### config.mk
export PLATFORM = ihp-sg13g2
export DESIGN_NAME = demod_top_flat
export DESIGN_NICKNAME = d
export VERILOG_FILES = /design/src/rtl/demod_if.sv /design/src/rtl/demod_top.sv /design/src/flat_wrapper.sv
export SDC_FILE = /design/constraint.sdc
export NUM_CORES = 1
export LEC_CHECK = 0
export BUFFER_PORTS_ARGS = -buffer_cell sg13g2_buf_4
export CORE_MARGIN = 18
export CORE_UTILIZATION = 40
export CTS_BUF_LIST = sg13g2_buf_4 sg13g2_buf_8 sg13g2_buf_16
export DETAILED_ROUTE_END_ITERATION = 12
export MAX_ROUTING_LAYER = Metal4
export PLACE_DENSITY_LB_ADDON = 0.2
export RECOVER_POWER = 25
export SETUP_SLACK_MARGIN = 0.2
export SLEW_MARGIN = 20
export SYNTH_ARGS = -nofsm -noshare
export SYNTH_HDL_FRONTEND = slang
export SYNTH_SLANG_ARGS = --single-unit
### constraint.sdc
create_clock -name clk -period 7.95 [get_ports clk]
set_input_delay 2.385 -clock clk [delete_from_list [all_inputs] [get_ports clk]]
set_output_delay 2.385 -clock clk [all_outputs]
set_load 0.05 [all_outputs]
### src/rtl/demod_if.sv
// rtl/demod_if.sv - sample-in / bit-out stream bundle for the 16QAM demodulator
// Purpose: groups the modulated-sample input stream and the serial bit output
//          handshake of demod_top into one bundle.
// Signals:
//   sample       signed 8-bit modulated sample          (master -> slave)
//   sample_valid sample is accepted this cycle          (master -> slave)
//   sym_sync     first sample of a symbol               (master -> slave)
//   bit_out      serial data bit                        (slave  -> master)
//   bit_valid    bit_out holds a bit                    (slave  -> master)
//   bit_ready    sink accepts bit_out when bit_valid    (master -> slave)
interface demod_if;
  logic signed [7:0] sample;
  logic              sample_valid;
  logic              sym_sync;
  logic              bit_out;
  logic              bit_valid;
  logic              bit_ready;

  modport master (output sample, sample_valid, sym_sync, bit_ready,
                  input  bit_out, bit_valid);
  modport slave  (input  sample, sample_valid, sym_sync, bit_ready,
                  output bit_out, bit_valid);
endinterface

### src/rtl/demod_top.sv
// rtl/demod_top.sv - coherent 16QAM demodulator with serial bit output
// Purpose: mixes the sample stream with a local cos/sin oscillator, integrates
//          each channel over one symbol, slices to 2-bit I/Q decisions and
//          re-serialises them (I msb, I lsb, Q msb, Q lsb) on a valid/ready port.
// Ports:
//   clk          sample-rate clock
//   rst          synchronous active-high reset
//   io           demod_if.slave: sample stream in, bit stream out
//   sym_i_o      last decided I symbol
//   sym_q_o      last decided Q symbol
//   sym_valid_o  one-cycle pulse when sym_i_o/sym_q_o update
//   overflow_o   sticky: a decided symbol was dropped
module demod_top #(
  parameter int SPS            = 32,
  parameter int CARRIER_PERIOD = 16,
  parameter int AMP            = 16,
  parameter int THRESH         = AMP * 127 * SPS
) (
  input  logic       clk,
  input  logic       rst,
  demod_if.slave     io,
  output logic [1:0] sym_i_o,
  output logic [1:0] sym_q_o,
  output logic       sym_valid_o,
  output logic       overflow_o
);
  localparam int KW = (CARRIER_PERIOD > 1) ? $clog2(CARRIER_PERIOD) : 1;
  localparam int CW = (SPS > 1) ? $clog2(SPS) : 1;
  localparam int AW = 16 + CW;
  localparam logic signed [AW-1:0] TH_P = AW'(THRESH);
  localparam logic signed [AW-1:0] TH_N = AW'(-THRESH);

  typedef enum logic {S_IDLE = 1'b0, S_INTEG = 1'b1} state_e;

  // 16-phase cosine table; sine is the same table a quarter period later.
  function automatic logic signed [7:0] cos_lut(input logic [3:0] ph);
    case (ph)
      4'd0:           cos_lut = 8'sd127;
      4'd1,  4'd15:   cos_lut = 8'sd117;
      4'd2,  4'd14:   cos_lut = 8'sd90;
      4'd3,  4'd13:   cos_lut = 8'sd49;
      4'd5,  4'd11:   cos_lut = -8'sd49;
      4'd6,  4'd10:   cos_lut = -8'sd90;
      4'd7,  4'd9:    cos_lut = -8'sd117;
      4'd8:           cos_lut = -8'sd127;
      default:        cos_lut = 8'sd0;
    endcase
  endfunction

  function automatic logic [1:0] slice(input logic signed [AW-1:0] a);
    if (a >= TH_P)        slice = 2'b11;
    else if (!a[AW-1])    slice = 2'b10;
    else if (a >= TH_N)   slice = 2'b01;
    else                  slice = 2'b00;
  endfunction

  state_e        state_q, state_d;
  logic [KW-1:0] k_q, k_d, k_cur;
  logic [CW-1:0] cnt_q, cnt_d, cnt_eff;
  logic          acc_en, smp_first, smp_last;
  logic [3:0]    lo_idx;
  logic signed [15:0] s_ext, c_ext, n_ext;

  logic               p_valid_q, p_first_q, p_last_q;
  logic signed [15:0] pi_q, pq_q;
  logic signed [AW-1:0] acc_i_q, acc_q_q, pi_ext, pq_ext;
  logic               a_last_q;
  logic [1:0]         sym_i_q, sym_q_q;
  logic               sym_valid_q, overflow_q, overflow_d;

  logic [3:0] sh_q, sh_d, hold_q, hold_d;
  logic [2:0] sh_cnt_q, sh_cnt_d;
  logic       hold_full_q, hold_full_d, fire;

  // Oscillator phase: a sync sample is mixed at phase 0.
  assign k_cur  = io.sym_sync ? '0 : k_q;
  assign k_d    = !io.sample_valid ? k_q :
                  (k_cur == KW'(CARRIER_PERIOD - 1)) ? '0 : k_cur + 1'b1;
  assign lo_idx = 4'((32'(k_cur) * 32'd16) / 32'(CARRIER_PERIOD));
  assign s_ext  = 16'($signed(io.sample));
  assign c_ext  = 16'(cos_lut(lo_idx));
  assign n_ext  = 16'(cos_lut(lo_idx - 4'd4));

  always_comb begin
    state_d   = state_q;
    cnt_d     = cnt_q;
    acc_en    = 1'b0;
    smp_first = 1'b0;
    smp_last  = 1'b0;
    cnt_eff   = io.sym_sync ? '0 : cnt_q;
    case (state_q)
      S_IDLE: begin
        if (io.sample_valid && io.sym_sync) begin
          state_d = S_INTEG;
          acc_en  = 1'b1;
        end
      end
      S_INTEG: begin
        acc_en = io.sample_valid;
      end
      default: state_d = S_IDLE;
    endcase
    if (acc_en) begin
      // sync mid-symbol restarts at count 0, dropping the partial sum
      smp_first = (cnt_eff == '0);
      smp_last  = (cnt_eff == CW'(SPS - 1));
      cnt_d     = smp_last ? '0 : cnt_eff + 1'b1;
    end
  end

  always_ff @(posedge clk) begin
    if (rst) begin
      state_q <= S_IDLE;
      k_q     <= '0;
      cnt_q   <= '0;
    end else begin
      state_q <= state_d;
      k_q     <= k_d;
      cnt_q   <= cnt_d;
    end
  end

  assign pi_ext = {{(AW-16){pi_q[15]}}, pi_q};
  assign pq_ext = {{(AW-16){pq_q[15]}}, pq_q};

  // Mixer -> integrator -> slicer, one register stage each.
  always_ff @(posedge clk) begin
    if (rst) begin
      p_valid_q   <= 1'b0;
      p_first_q   <= 1'b0;
      p_last_q    <= 1'b0;
      pi_q        <= '0;
      pq_q        <= '0;
      acc_i_q     <= '0;
      acc_q_q     <= '0;
      a_last_q    <= 1'b0;
      sym_i_q     <= 2'b00;
      sym_q_q     <= 2'b00;
      sym_valid_q <= 1'b0;
    end else begin
      p_valid_q <= acc_en;
      p_first_q <= smp_first;
      p_last_q  <= smp_last;
      if (acc_en) begin
        pi_q <= s_ext * c_ext;
        pq_q <= s_ext * n_ext;
      end
      if (p_valid_q) begin
        acc_i_q <= p_first_q ? pi_ext : acc_i_q + pi_ext;
        acc_q_q <= p_first_q ? pq_ext : acc_q_q + pq_ext;
      end
      a_last_q    <= p_valid_q && p_last_q;
      sym_valid_q <= a_last_q;
      if (a_last_q) begin
        sym_i_q <= slice(acc_i_q);
        sym_q_q <= slice(acc_q_q);
      end
    end
  end

  assign fire = (sh_cnt_q != 3'd0) && io.bit_ready;

  // Serializer: shift first, then refill from hold on the last bit, then
  // place a new decision into whichever slot is free after those moves.
  always_comb begin
    sh_d        = sh_q;
    sh_cnt_d    = sh_cnt_q;
    hold_d      = hold_q;
    hold_full_d = hold_full_q;
    overflow_d  = overflow_q;
    if (fire) begin
      sh_d     = {sh_q[2:0], 1'b0};
      sh_cnt_d = sh_cnt_q - 3'd1;
    end
    if (fire && (sh_cnt_q == 3'd1) && hold_full_q) begin
      sh_d        = hold_q;
      sh_cnt_d    = 3'd4;
      hold_full_d = 1'b0;
    end
    if (sym_valid_q) begin
      if (sh_cnt_d == 3'd0) begin
        sh_d     = {sym_i_q, sym_q_q};
        sh_cnt_d = 3'd4;
      end else if (!hold_full_d) begin
        hold_d      = {sym_i_q, sym_q_q};
        hold_full_d = 1'b1;
      end else begin
        overflow_d = 1'b1;
      end
    end
  end

  always_ff @(posedge clk) begin
    if (rst) begin
      sh_q        <= '0;
      sh_cnt_q    <= '0;
      hold_q      <= '0;
      hold_full_q <= 1'b0;
      overflow_q  <= 1'b0;
    end else begin
      sh_q        <= sh_d;
      sh_cnt_q    <= sh_cnt_d;
      hold_q      <= hold_d;
      hold_full_q <= hold_full_d;
      overflow_q  <= overflow_d;
    end
  end

  assign io.bit_out   = sh_q[3];
  assign io.bit_valid = (sh_cnt_q != 3'd0);
  assign sym_i_o      = sym_i_q;
  assign sym_q_o      = sym_q_q;
  assign sym_valid_o  = sym_valid_q;
  assign overflow_o   = overflow_q;
endmodule

### src/flat_wrapper.sv
// flat-port wrapper written by rule: the top's interface ports become plain ports
module demod_top_flat 
#(
  parameter int SPS            = 32,
  parameter int CARRIER_PERIOD = 16,
  parameter int AMP            = 16,
  parameter int THRESH         = AMP * 127 * SPS
)
  (clk, rst, sym_i_o, sym_q_o, sym_valid_o, overflow_o, io_sample, io_sample_valid, io_sym_sync, io_bit_ready, io_bit_out, io_bit_valid);
  demod_if io_i ();
  input  logic clk;
  input  logic rst;
  output logic [1:0] sym_i_o;
  output logic [1:0] sym_q_o;
  output logic sym_valid_o;
  output logic overflow_o;
  input wire logic [$bits(io_i.sample)-1:0] io_sample;
  input wire logic [$bits(io_i.sample_valid)-1:0] io_sample_valid;
  input wire logic [$bits(io_i.sym_sync)-1:0] io_sym_sync;
  input wire logic [$bits(io_i.bit_ready)-1:0] io_bit_ready;
  output wire logic [$bits(io_i.bit_out)-1:0] io_bit_out;
  output wire logic [$bits(io_i.bit_valid)-1:0] io_bit_valid;
  assign io_i.sample = io_sample;
  assign io_i.sample_valid = io_sample_valid;
  assign io_i.sym_sync = io_sym_sync;
  assign io_i.bit_ready = io_bit_ready;
  assign io_bit_out = io_i.bit_out;
  assign io_bit_valid = io_i.bit_valid;
  demod_top #(.SPS(SPS), .CARRIER_PERIOD(CARRIER_PERIOD), .AMP(AMP), .THRESH(THRESH)) u_core (.clk(clk), .rst(rst), .io(io_i), .sym_i_o(sym_i_o), .sym_q_o(sym_q_o), .sym_valid_o(sym_valid_o), .overflow_o(overflow_o));
endmodule
==> results.sh, run 1 <==
export IMPL_run_status="finished with violations"
export IMPL_failed_checks="max-fanout violations"
export IMPL_clock_buffers_created_by_tritoncts=17
export IMPL_r2r_start="u_core.k_q[3]"
export IMPL_area_growth_synth_to_final_pct=2.30
export IMPL_post_layout_nonfiller_instances=2217
export IMPL_grt_overflow=0
export IMPL_largest_net_degree_at_the_start_of_global_routing=17
export IMPL_timing_max_cap_violations=0
export IMPL_syn_mean_instance_area_um2=11.5
export IMPL_via_count_normalized_by_instance_count=6.51
export IMPL_cts_setup_buffers=0
export IMPL_critical_path_max_fanout=8
export IMPL_tapcell_cnt=0
export IMPL_clock_skew_ns=0.0108
export IMPL_path_cells="buf_4 -> buf_1 -> buf_1 -> buf_1 -> nor2_1 -> nand3_1 -> and3_1 -> nor3_1 -> o21ai_1 -> a221oi_1 -> a221oi_1 -> and3_1 -> or4_1 -> a21oi_1 -> o21ai_1 -> a21o_1 -> nand2b_1 -> a21oi_1 -> nor2_1 -> xnor2_1 -> nand2_1 -> a21oi_1"
export IMPL_maxSlewViolCount=0
export IMPL_max_freq_mhz=189
export IMPL_postCtsResizedCells=0
export IMPL_cts_tree="built"
export IMPL_antenna_cells_inserted=0
export IMPL_netlist_area_um2=25100
export IMPL_path_class="in -> reg"
export IMPL_hold_violations=0
export IMPL_post_route_cells_drive_above_1_share_pct=2.89
export IMPL_globalRoutemetal4Util_pct=0.178
export IMPL_yosysUniqueCellTypes=41
export IMPL_number_of_vias_in_the_routed_layout=14400
export IMPL_timing_critical_path_required_ns=8.13
export IMPL_timing_max_slew_rel_slack_pct=69.5
export IMPL_core_rowCount=65
export IMPL_dp_final_hpwl_um=44200
export IMPL_vias_in_the_first_global_route=13800
export IMPL_dieArea_um2=82000
export IMPL_post_synth_top_area_cell="dfrbpq_1"
export IMPL_placed_cells=2192
export IMPL_rr_endpoint="u_core.pq_q[12]"
export IMPL_synth_largest_type_area_fraction_pct=20.3
export IMPL_place_congestion=0.607
export IMPL_metal2_usage_pct=21.7
export IMPL_ys_warn_count=1
export IMPL_cts_path_max_buffers=2
export IMPL_tritoncts_num_sinks=104
export IMPL_nFillCells=4013
export IMPL_setup_tns_ns=0
export IMPL_synthTopCellsByArea="dfrbpq_1, a21oi_1, xnor2_1"
export IMPL_synth_main_ff_cell="dfrbpq_1"
export IMPL_postSynthRegisterBits=104
export IMPL_die_height_um=286
export IMPL_total_power_density_per_cell_area_nw_per_um2=74.9
export IMPL_grt_pass1_wl_um=86900
export IMPL_synth_most_common_cell="nor2_1"
export IMPL_metal3_usage_pct=13.9
export IMPL_worst_slew_pin_transition_ns=0.765
export IMPL_synth_sequential_area_ratio_pct=20.3
export IMPL_post_cts_hold_buffer_count=0
export IMPL_total_routing_resource_utilization_after_global_routing_pct=12.1
export IMPL_route_detailed_drc=0
export IMPL_utilization_pct=41.8
export IMPL_detailedRoute_firstPassIterationCount=5
export IMPL_clk_latency_ns=0.31
export IMPL_route_final_wire_length_um=54800
export IMPL_hold_path_class="reg -> reg"
export IMPL_r2r_setup_slack_ns=4.07
export IMPL_portBuffers=20
export IMPL_multi_input_area_um2=17200
export IMPL_critical_path_top_delay_family="simple AND/OR/NAND/NOR gates"
export IMPL_power_leakage_nw=2300
export IMPL_detail_route_wl_per_cell_um=24.7
export IMPL_hold_path_startpoint="u_core.p_last_q"
export IMPL_critical_path_endpoint_category="flop"
export IMPL_rsz0062_at_grt="no"
export IMPL_worst_ir_drop_vdd_v=0.00249
export IMPL_initial_standard_cell_utilization_of_the_core_pct=40.9
export IMPL_buf_inv_on_cp=4
export IMPL_startpoint_type="primary input"
export IMPL_final_antenna_net_count=0
export IMPL_count_of_h_tree_levels_built_during_cts=4
export IMPL_critical_path_max_stage_delay_ns=0.23
export IMPL_top_cells_by_instance_count_after_synthesis="nor2_1, a21oi_1, o21ai_1"
export IMPL_max_fanout_violation_count=1
export IMPL_hold_depth=1
export IMPL_worst_path_cell_with_the_longest_stage_delay="nand3_1"
export IMPL_synth_cells=2181
export IMPL_critical_path_depth=22
export IMPL_min_period_over_period_pct=66.4
export IMPL_antenna_violations_before_repair=0
export IMPL_post_layout_total_power_mw=1.92
export IMPL_die_width_um=286
export IMPL_fin_crit_ns=5.28
export IMPL_cp_data_arrival_time_ns=5.46
export IMPL_number_of_top_level_pins=21
export IMPL_setup_viol_count_final=0
export IMPL_fp_coreArea_um2=61300
export IMPL_worst_setup_hold_path_clk_slew_ns=0.03
export IMPL_clock_tree_root_cell="buf_8"
export IMPL_grt_busiest_layer="Metal2"
export IMPL_worstRegToRegCells=21
export IMPL_first_iter_violations=1040
export IMPL_fin_nets=2224
export IMPL_worstHoldEndpoint="u_core.a_last_q"
export IMPL_seqCellArea_um2=5090
==> worst reg2reg max path, delay by kind of cell, from the launching register on <==
kind / cells / stage delay [ns]
flip-flops: 1 / 0.27
XOR/XNOR: 8 / 1.24
AO/OA/AOI/OAI: 5 / 0.81
buffers and inverters: 3 / 0.65
AND/OR/NAND/NOR: 5 / 0.78
==> cells by family after synthesis <==
| family | after synthesis | synth area share [%] |
|---|---|---|
| muxes | 31 | 2.33 |
| DFF | 104 | 20.3 |
| other | 1 | 0.0290 |
| AOI/OAI and AO/OA | 640 | 25.7 |
| xor gates and xnor gates | 187 | 10.8 |
| buffers and inverters | 336 | 11.0 |
| and+or+nand+nor | 882 | 29.8 |
==> layer usage <==
metal,routed length (µm),vias up
Metal5,0,-
Metal4,2800,0
Metal3,24300,469
Metal2,27800,6541
Metal1,-,7429
==> layout by cell type (no fill, tap or decap), types with 9 or more instances in the layout <==
master    netlist  routed
buf_16          3      16
or2_1          45      45
xor2_1         46      46
xnor2_1       141     141
and2_1         42      42
a21oi_1       240     240
nand2b_1       59      59
nand3b_1        9       9
nand4_1        15      15
a21oi_2        11      11
nand2_1       223     223
nor2b_1        35      35
buf_1         204     153
and3_1         16      16
dfrbpq_1      104     104
a22oi_1        62      62
nor2_1        242     242
a21o_1         50      50
or3_1          10      10
inv_1          68      76
mux2_1         29      29
tiehi           1     104
buf_4          13      19
nor4_1         19      19
o21ai_1       224     224
nor3_1         76      76
nand3_1        69      69
a221oi_1       53      53
==> final cells by class <==
type                    count  share of cell area (%)
repair buffers            172                    5.41
tie cells                 104                    2.94
clock inverters             8                   0.170
clock buffers              17                    2.92
flip-flops and latches    104                    19.9
multi-input cells        1740                    67.1
inverters                  72                    1.57
==> state kept, by name, indices dropped and copies added, names as in the netlist <==
| signal | count |
|---|---|
| u_core.sh_q | 4 |
| u_core.sym_i_o | 2 |
| u_core.overflow_o | 1 |
| u_core.hold_full_q | 1 |
| u_core.pq_q | 15 |
| u_core.acc_q_q | 21 |
| u_core.p_last_q | 1 |
| u_core.state_q | 1 |
| u_core.sym_valid_o | 1 |
| u_core.pi_q | 15 |
| u_core.sym_q_o | 2 |
| u_core.p_valid_q | 1 |
| u_core.acc_i_q | 21 |
| u_core.p_first_q | 1 |
| u_core.sh_cnt_q | 3 |
| u_core.hold_q | 4 |
| u_core.a_last_q | 1 |
| u_core.cnt_q | 5 |
| u_core.k_q | 4 |
==> stage by stage <==
stage	area [µm²]	hold WS, ns	worst slack (ns)
after floorplan	25800	0.257	3.03
after global placement	24900	0.290	2.48
after detailed placement	24900	0.291	2.42
after CTS	25600	0.301	2.76
after global routing	25600	0.323	2.44
final	25600	0.297	2.67
==> where the power goes <==
part	internal, mW	switching, mW	total (mW)
clock network	0.305	0.161	0.468
logic	0.258	0.381	0.639
registers	0.772	0.0397	0.812
==> how the worst max path moves through the flow <==
stage / endpoint / startpoint
floorplan: u_core.pi_q[12] / io_sym_sync
global placement: u_core.pq_q[13] / io_sym_sync
detailed placement: u_core.pi_q[12] / io_sym_sync
CTS: u_core.pq_q[12] / io_sym_sync
global route: u_core.pq_q[12] / io_sym_sync
finish: u_core.pq_q[12] / io_sym_sync
Power figures use the tool's default switching activity.
==> run 2, diff against run 1 <==
clock period = 4.9 ns   (was 7.95 ns; I/O delays follow)
==> run 2 against run 1 <==
Effect of this change: the run still ends with max-fanout violations unresolved; wire length is 2.9% higher; sequential share of layout area is 0.087 points lower; critical path depth is 1 lower; register-to-register slack worse by 3.0 ns; via count is 0.51% higher; global-route usage is 0.26 points higher; sequential power is 61% higher; flip-flop and latch count stayed put; non-clock buffer count is 15 higher; highest routed layer unchanged.
==> results.sh, run 2 (same netlist as run 1, synthesis figures left out) <==
export IMPL_nFillCells=4007
export IMPL_cts_path_max_buffers=2
export IMPL_startpoint_type="primary input"
export IMPL_route_final_wire_length_um=56400
export IMPL_dieArea_um2=82000
export IMPL_clock_buffers_created_by_tritoncts=17
export IMPL_fin_nets=2239
export IMPL_antenna_violations_before_repair=0
export IMPL_timing_max_slew_rel_slack_pct=73.7
export IMPL_post_route_cells_drive_above_1_share_pct=3.09
export IMPL_critPathCapture="u_core.pq_q[13]"
export IMPL_count_of_h_tree_levels_built_during_cts=4
export IMPL_hold_violations=0
export IMPL_die_height_um=286
export IMPL_final_common_cell="nor2_1"
export IMPL_portBuffers=20
export IMPL_cts_setup_buffers=0
export IMPL_tritoncts_num_sinks=104
export IMPL_clkPwrFrac_pct=24.8
export IMPL_grt_pass1_wl_um=88100
export IMPL_psw_mw=0.971
export IMPL_worst_setup_hold_path_clk_slew_ns=0.03
export IMPL_worstRegToRegCells=20
export IMPL_vias_in_the_first_global_route=13700
export IMPL_internal_power_mw=2.17
export IMPL_hold_path_class="reg -> reg"
export IMPL_dpl_instance_area_um2=25000
export IMPL_setup_viol_count_final=0
export IMPL_route_detailed_drc=0
export IMPL_number_of_top_level_pins=21
export IMPL_initial_standard_cell_utilization_of_the_core_pct=40.9
export IMPL_clock_skew_ns=0.0215
export IMPL_worst_ir_drop_vdd_v=0.00427
export IMPL_timing_critical_path_required_ns=5.07
export IMPL_most_common_layout_cells="nor2_1, a21oi_1, o21ai_1"
export IMPL_total_power_density_per_cell_area_nw_per_um2=122
export IMPL_setup_tns_ns=0
export IMPL_dp_final_hpwl_um=45200
export IMPL_detailedRoute_firstPassIterationCount=6
export IMPL_pwr_share_seq_pct=41.9
export IMPL_failed_checks="max-fanout violations"
export IMPL_layout_top_registers="u_core.acc_i_q (21), u_core.acc_q_q (21)"
export IMPL_cts_tree="built"
export IMPL_grt_overflow=0
export IMPL_antenna_cells_inserted=0
export IMPL_critical_path_startpoint="io_sym_sync"
export IMPL_post_cts_hold_buffer_count=0
export IMPL_rsz0062_at_grt="no"
export IMPL_critical_path_endpoint_category="flop"
export IMPL_total_routing_resource_utilization_after_global_routing_pct=12.3
export IMPL_fin_crit_ns=4.27
export IMPL_postCtsResizedCells=0
export IMPL_power_switching_fraction_pct=30.9
export IMPL_postLayoutCellArea_um2=25800
export IMPL_core_rowCount=65
export IMPL_fp_coreArea_um2=61300
export IMPL_r2r_start="u_core.k_q[3]"
export IMPL_minimum_hold_slack_ns=0.301
export IMPL_number_of_vias_in_the_routed_layout=14500
export IMPL_detail_route_wl_per_cell_um=25.3
export IMPL_critical_path_max_fanout=7
export IMPL_min_period_over_period_pct=87.2
export IMPL_p_comb_share_pct=33.3
export IMPL_clock_tree_root_cell="buf_8"
export IMPL_run_status="finished with violations"
export IMPL_post_layout_total_power_mw=3.14
export IMPL_largest_net_degree_at_the_start_of_global_routing=17
export IMPL_clk_latency_ns=0.32
export IMPL_tapcell_cnt=0
export IMPL_die_width_um=286
export IMPL_cp_data_arrival_time_ns=4.44
export IMPL_max_freq_mhz=234
export IMPL_final_antenna_net_count=0
export IMPL_worst_slew_pin_transition_ns=0.660
export IMPL_r2r_setup_slack_ns=1.10
export IMPL_max_fanout_violation_count=1
export IMPL_maxSlewViolCount=0
export IMPL_area_growth_synth_to_final_pct=2.75
export IMPL_utilization_pct=42.0
export IMPL_timing_max_cap_violations=0
export IMPL_via_count_normalized_by_instance_count=6.50
export IMPL_power_leakage_nw=2300
export IMPL_path_class="in -> reg"
export IMPL_first_iter_violations=1010
export IMPL_place_congestion=0.611
export IMPL_rr_endpoint="u_core.pi_q[12]"
==> run 2: per-layer routing <==
layer | track usage, % | routed length [µm] | part of all wire (%) | vias to the layer above
Metal1 | - | - | - | 7457
Metal2 | 22.1 | 28300 | 50 | 6551
Metal3 | 14.2 | 25000 | 44 | 505
Metal4 | 0.283 | 3120 | 5.5 | 0
Metal5 | - | 0 | 0 | -
==> run 2: worst min path at each step <==
| stage | from | to | slack [ns] | cells past startpoint |
|---|---|---|---|---|
| 6_report | u_core.cnt_q[3] | u_core.cnt_q[3] | 0.30 | 2 |
| 5_1_grt | u_core.cnt_q[3] | u_core.cnt_q[3] | 0.32 | 2 |
| 4_1_cts | u_core.p_last_q | u_core.a_last_q | 0.27 | 1 |
| 3_5_place_dp | u_core.cnt_q[3] | u_core.cnt_q[3] | 0.29 | 2 |
| 3_3_place_gp | u_core.cnt_q[3] | u_core.cnt_q[3] | 0.29 | 2 |
| 2_1_floorplan | u_core.p_last_q | u_core.a_last_q | 0.26 | 1 |
==> run 2: stage by stage <==
stage / cells / setup WS [ns]
5_1_grt: 2232 / 0.343
3_5_place_dp: 2207 / 0.345
3_3_place_gp: 2207 / 0.520
6_report: 2232 / 0.628
4_1_cts: 2232 / 0.677
2_1_floorplan: 2284 / 0.895
==> run 2: area by class of cell <==
class / count / area (µm²) / area share, %
Clock buffer: 17 / 749 / 2.91
Clock inverter: 8 / 43.5 / 0.169
Inverter: 72 / 403 / 1.56
Multi-Input combinational cell: 1740 / 17200 / 66.8
Sequential cell: 104 / 5090 / 19.8
Tie cell: 104 / 755 / 2.93
Timing Repair Buffer: 187 / 1500 / 5.82
==> run 2: power by group through the flow <==
stage	Combinational, mW	Sequential (mW)	Clock (mW)
after global placement	1.02	1.32	0
final	1.05	1.31	0.780
after floorplan	0.917	1.27	0
after detailed placement	1.04	1.33	0
after global routing	1.17	1.33	0.836
after CTS	1.05	1.32	0.805
==> run 2: worst max-delay path, stage by stage <==
cell and delay, ns:
buf_4 0.08, inv_1 0.10, buf_1 0.18, o21ai_1 0.21
buf_1 0.19, nor2_1 0.06, o21ai_1 0.15, nand4_1 0.15
a221oi_1 0.32, a21oi_1 0.15, a21oi_1 0.13, or4_1 0.13
a21oi_1 0.14, o21ai_1 0.22, a21o_1 0.17, nand2b_1 0.12
a21o_1 0.13, nand3_1 0.12, xnor2_1 0.11, nor2_1 0.05
nor3_1 0.08
==> run 3, diff against run 2 <==
CORE_ASPECT_RATIO = 2   (was default)
==> run 3 against run 2 <==
Effect of this change: first-iteration DRC count up 26%; utilization down 0.55 points; critical path type unchanged; via count up 1.6%; the flow still finishes with violations (max-fanout violations); highest routed layer unchanged; largest power group unchanged; sequential share of layout area about the same; cell count unchanged; count of clock-buffer cells in the layout unchanged.
==> results.sh, run 3 (same netlist as run 1, synthesis figures left out) <==
export IMPL_die_width_um=213
export IMPL_worst_setup_hold_path_clk_slew_ns=0.03
export IMPL_clk_latency_ns=0.23
export IMPL_total_routing_resource_utilization_after_global_routing_pct=12.2
export IMPL_rsz0062_at_grt="no"
export IMPL_number_of_vias_in_the_routed_layout=14700
export IMPL_timing_max_slew_rel_slack_pct=80.6
export IMPL_antenna_cells_inserted=0
export IMPL_critical_path_max_fanout=8
export IMPL_final_antenna_net_count=0
export IMPL_worst_ir_drop_vdd_v=0.00235
export IMPL_critical_path_endpoint_category="flop"
export IMPL_worst_slew_pin_transition_ns=0.487
export IMPL_first_iter_violations=1268
export IMPL_final_common_cell="nor2_1"
export IMPL_tritoncts_num_sinks=104
export IMPL_layout_top_registers="u_core.acc_i_q (21), u_core.acc_q_q (21)"
export IMPL_hold_violations=0
export IMPL_max_freq_mhz=227
export IMPL_startpoint_type="primary input"
export IMPL_core_rowCount=93
export IMPL_dieArea_um2=83100
export IMPL_cts_path_max_buffers=2
export IMPL_setup_viol_count_final=0
export IMPL_grt_overflow=0
export IMPL_total_power_density_per_cell_area_nw_per_um2=121
export IMPL_area_growth_synth_to_final_pct=2.68
export IMPL_detailedRoute_firstPassIterationCount=5
export IMPL_run_status="finished with violations"
export IMPL_max_fanout_violation_count=1
export IMPL_clock_buffers_created_by_tritoncts=17
export IMPL_via_count_normalized_by_instance_count=6.61
export IMPL_dpl_instance_area_um2=25000
export IMPL_internal_power_mw=2.18
export IMPL_post_layout_total_power_mw=3.12
export IMPL_timing_max_cap_violations=0
export IMPL_count_of_h_tree_levels_built_during_cts=4
export IMPL_most_common_layout_cells="nor2_1, a21oi_1, o21ai_1"
export IMPL_largest_net_degree_at_the_start_of_global_routing=17
export IMPL_antenna_violations_before_repair=0
export IMPL_detail_route_wl_per_cell_um=25.2
export IMPL_post_route_cells_drive_above_1_share_pct=2.78
export IMPL_portBuffers=20
export IMPL_postCtsResizedCells=0
export IMPL_route_final_wire_length_um=56300
export IMPL_cts_setup_buffers=0
export IMPL_clkPwrFrac_pct=24.9
export IMPL_maxSlewViolCount=0
export IMPL_minimum_hold_slack_ns=0.288
export IMPL_clock_skew_ns=0.00905
export IMPL_clock_tree_root_cell="buf_16"
export IMPL_initial_standard_cell_utilization_of_the_core_pct=40.4
export IMPL_place_congestion=0.643
export IMPL_power_leakage_nw=2330
export IMPL_failed_checks="max-fanout violations"
export IMPL_power_switching_fraction_pct=30.0
export IMPL_cts_tree="built"
export IMPL_grt_pass1_wl_um=87600
export IMPL_timing_critical_path_required_ns=4.99
export IMPL_path_class="in -> reg"
export IMPL_cp_data_arrival_time_ns=4.51
export IMPL_pwr_share_seq_pct=42.3
export IMPL_route_detailed_drc=0
export IMPL_tapcell_cnt=0
export IMPL_setup_tns_ns=0
export IMPL_fin_crit_ns=4.41
export IMPL_post_cts_hold_buffer_count=0
export IMPL_utilization_pct=41.4
export IMPL_number_of_top_level_pins=21
export IMPL_fin_nets=2239
export IMPL_die_height_um=390
export IMPL_p_comb_share_pct=32.8
export IMPL_vias_in_the_first_global_route=13500
export IMPL_min_period_over_period_pct=90.1
export IMPL_nFillCells=4154
export IMPL_dp_final_hpwl_um=46400
export IMPL_psw_mw=0.936
export IMPL_postLayoutCellArea_um2=25700
export IMPL_hold_path_class="reg -> reg"
export IMPL_fp_coreArea_um2=62100
==> run 3: cell count changes in the layout (fill, tap and decap cells not counted) <==
cell    change
buf_8       -1
buf_16      +1
buf_4       -5
buf_1       +7
buf_2       -2
==> run 3: worst max-delay path, stage by stage <==
cell,delay (ns)
buf_4,0.08
inv_1,0.14
buf_1,0.22
buf_1,0.20
nand2_1,0.22
nor3_1,0.33
a21oi_1,0.09
o21ai_1,0.19
xnor2_1,0.18
xnor2_1,0.14
or2_1,0.16
and2_1,0.08
a221oi_1,0.16
xnor2_1,0.15
nand2_1,0.10
nand2b_1,0.12
a21o_1,0.13
nand3_1,0.11
xnor2_1,0.11
nor2_1,0.04
nor3_1,0.07
==> run 3: per-stage QoR <==
step	setup slack, ns	cells
final	0.486	2232
after CTS	0.532	2232
after global routing	0.217	2232
after global placement	0.449	2207
after floorplan	0.895	2284
after detailed placement	0.276	2207
==> run 3: routing by layer <==
| metal | GRT usage, % | up-vias | wire (µm) |
|---|---|---|---|
| Metal5 | - | - | 0 |
| Metal3 | 10.2 | 652 | 18300 |
| Metal4 | 1.17 | 0 | 5700 |
| Metal2 | 25.8 | 6622 | 32200 |
| Metal1 | - | 7475 | - |
==> run 3: path summary, 6_finish.rpt <==
check,endpoint,cells past startpoint,startpoint,slack (ns)
max,u_core.pq_q[13],21,io_sym_sync,0.49
min,u_core.overflow_o,2,u_core.overflow_o,0.29
max reg2reg,u_core.pi_q[12],23,u_core.k_q[3],1.03
min reg2reg,u_core.overflow_o,2,u_core.overflow_o,0.29
==> run 3: power groups by stage <==
stage / Combinational [mW] / Clock [mW] / Sequential, mW
detailed placement: 1.02 / 0 / 1.33
global route: 1.14 / 0.826 / 1.33
finish: 1.02 / 0.776 / 1.32
CTS: 1.02 / 0.798 / 1.32
floorplan: 0.917 / 0 / 1.27
global placement: 1.00 / 0 / 1.33
==> run 3: cell type report <==
cell class                 count  area [µm²]  area share (%)
tie                          104         755            2.93
multi-input combinational   1740       17200            66.9
sequential                   104        5090            19.8
timing repair buffer         187        1460            5.67
inverter                      72         403            1.57
clock buffer                  17         771            3.00
clock inverter                 8        43.5           0.169
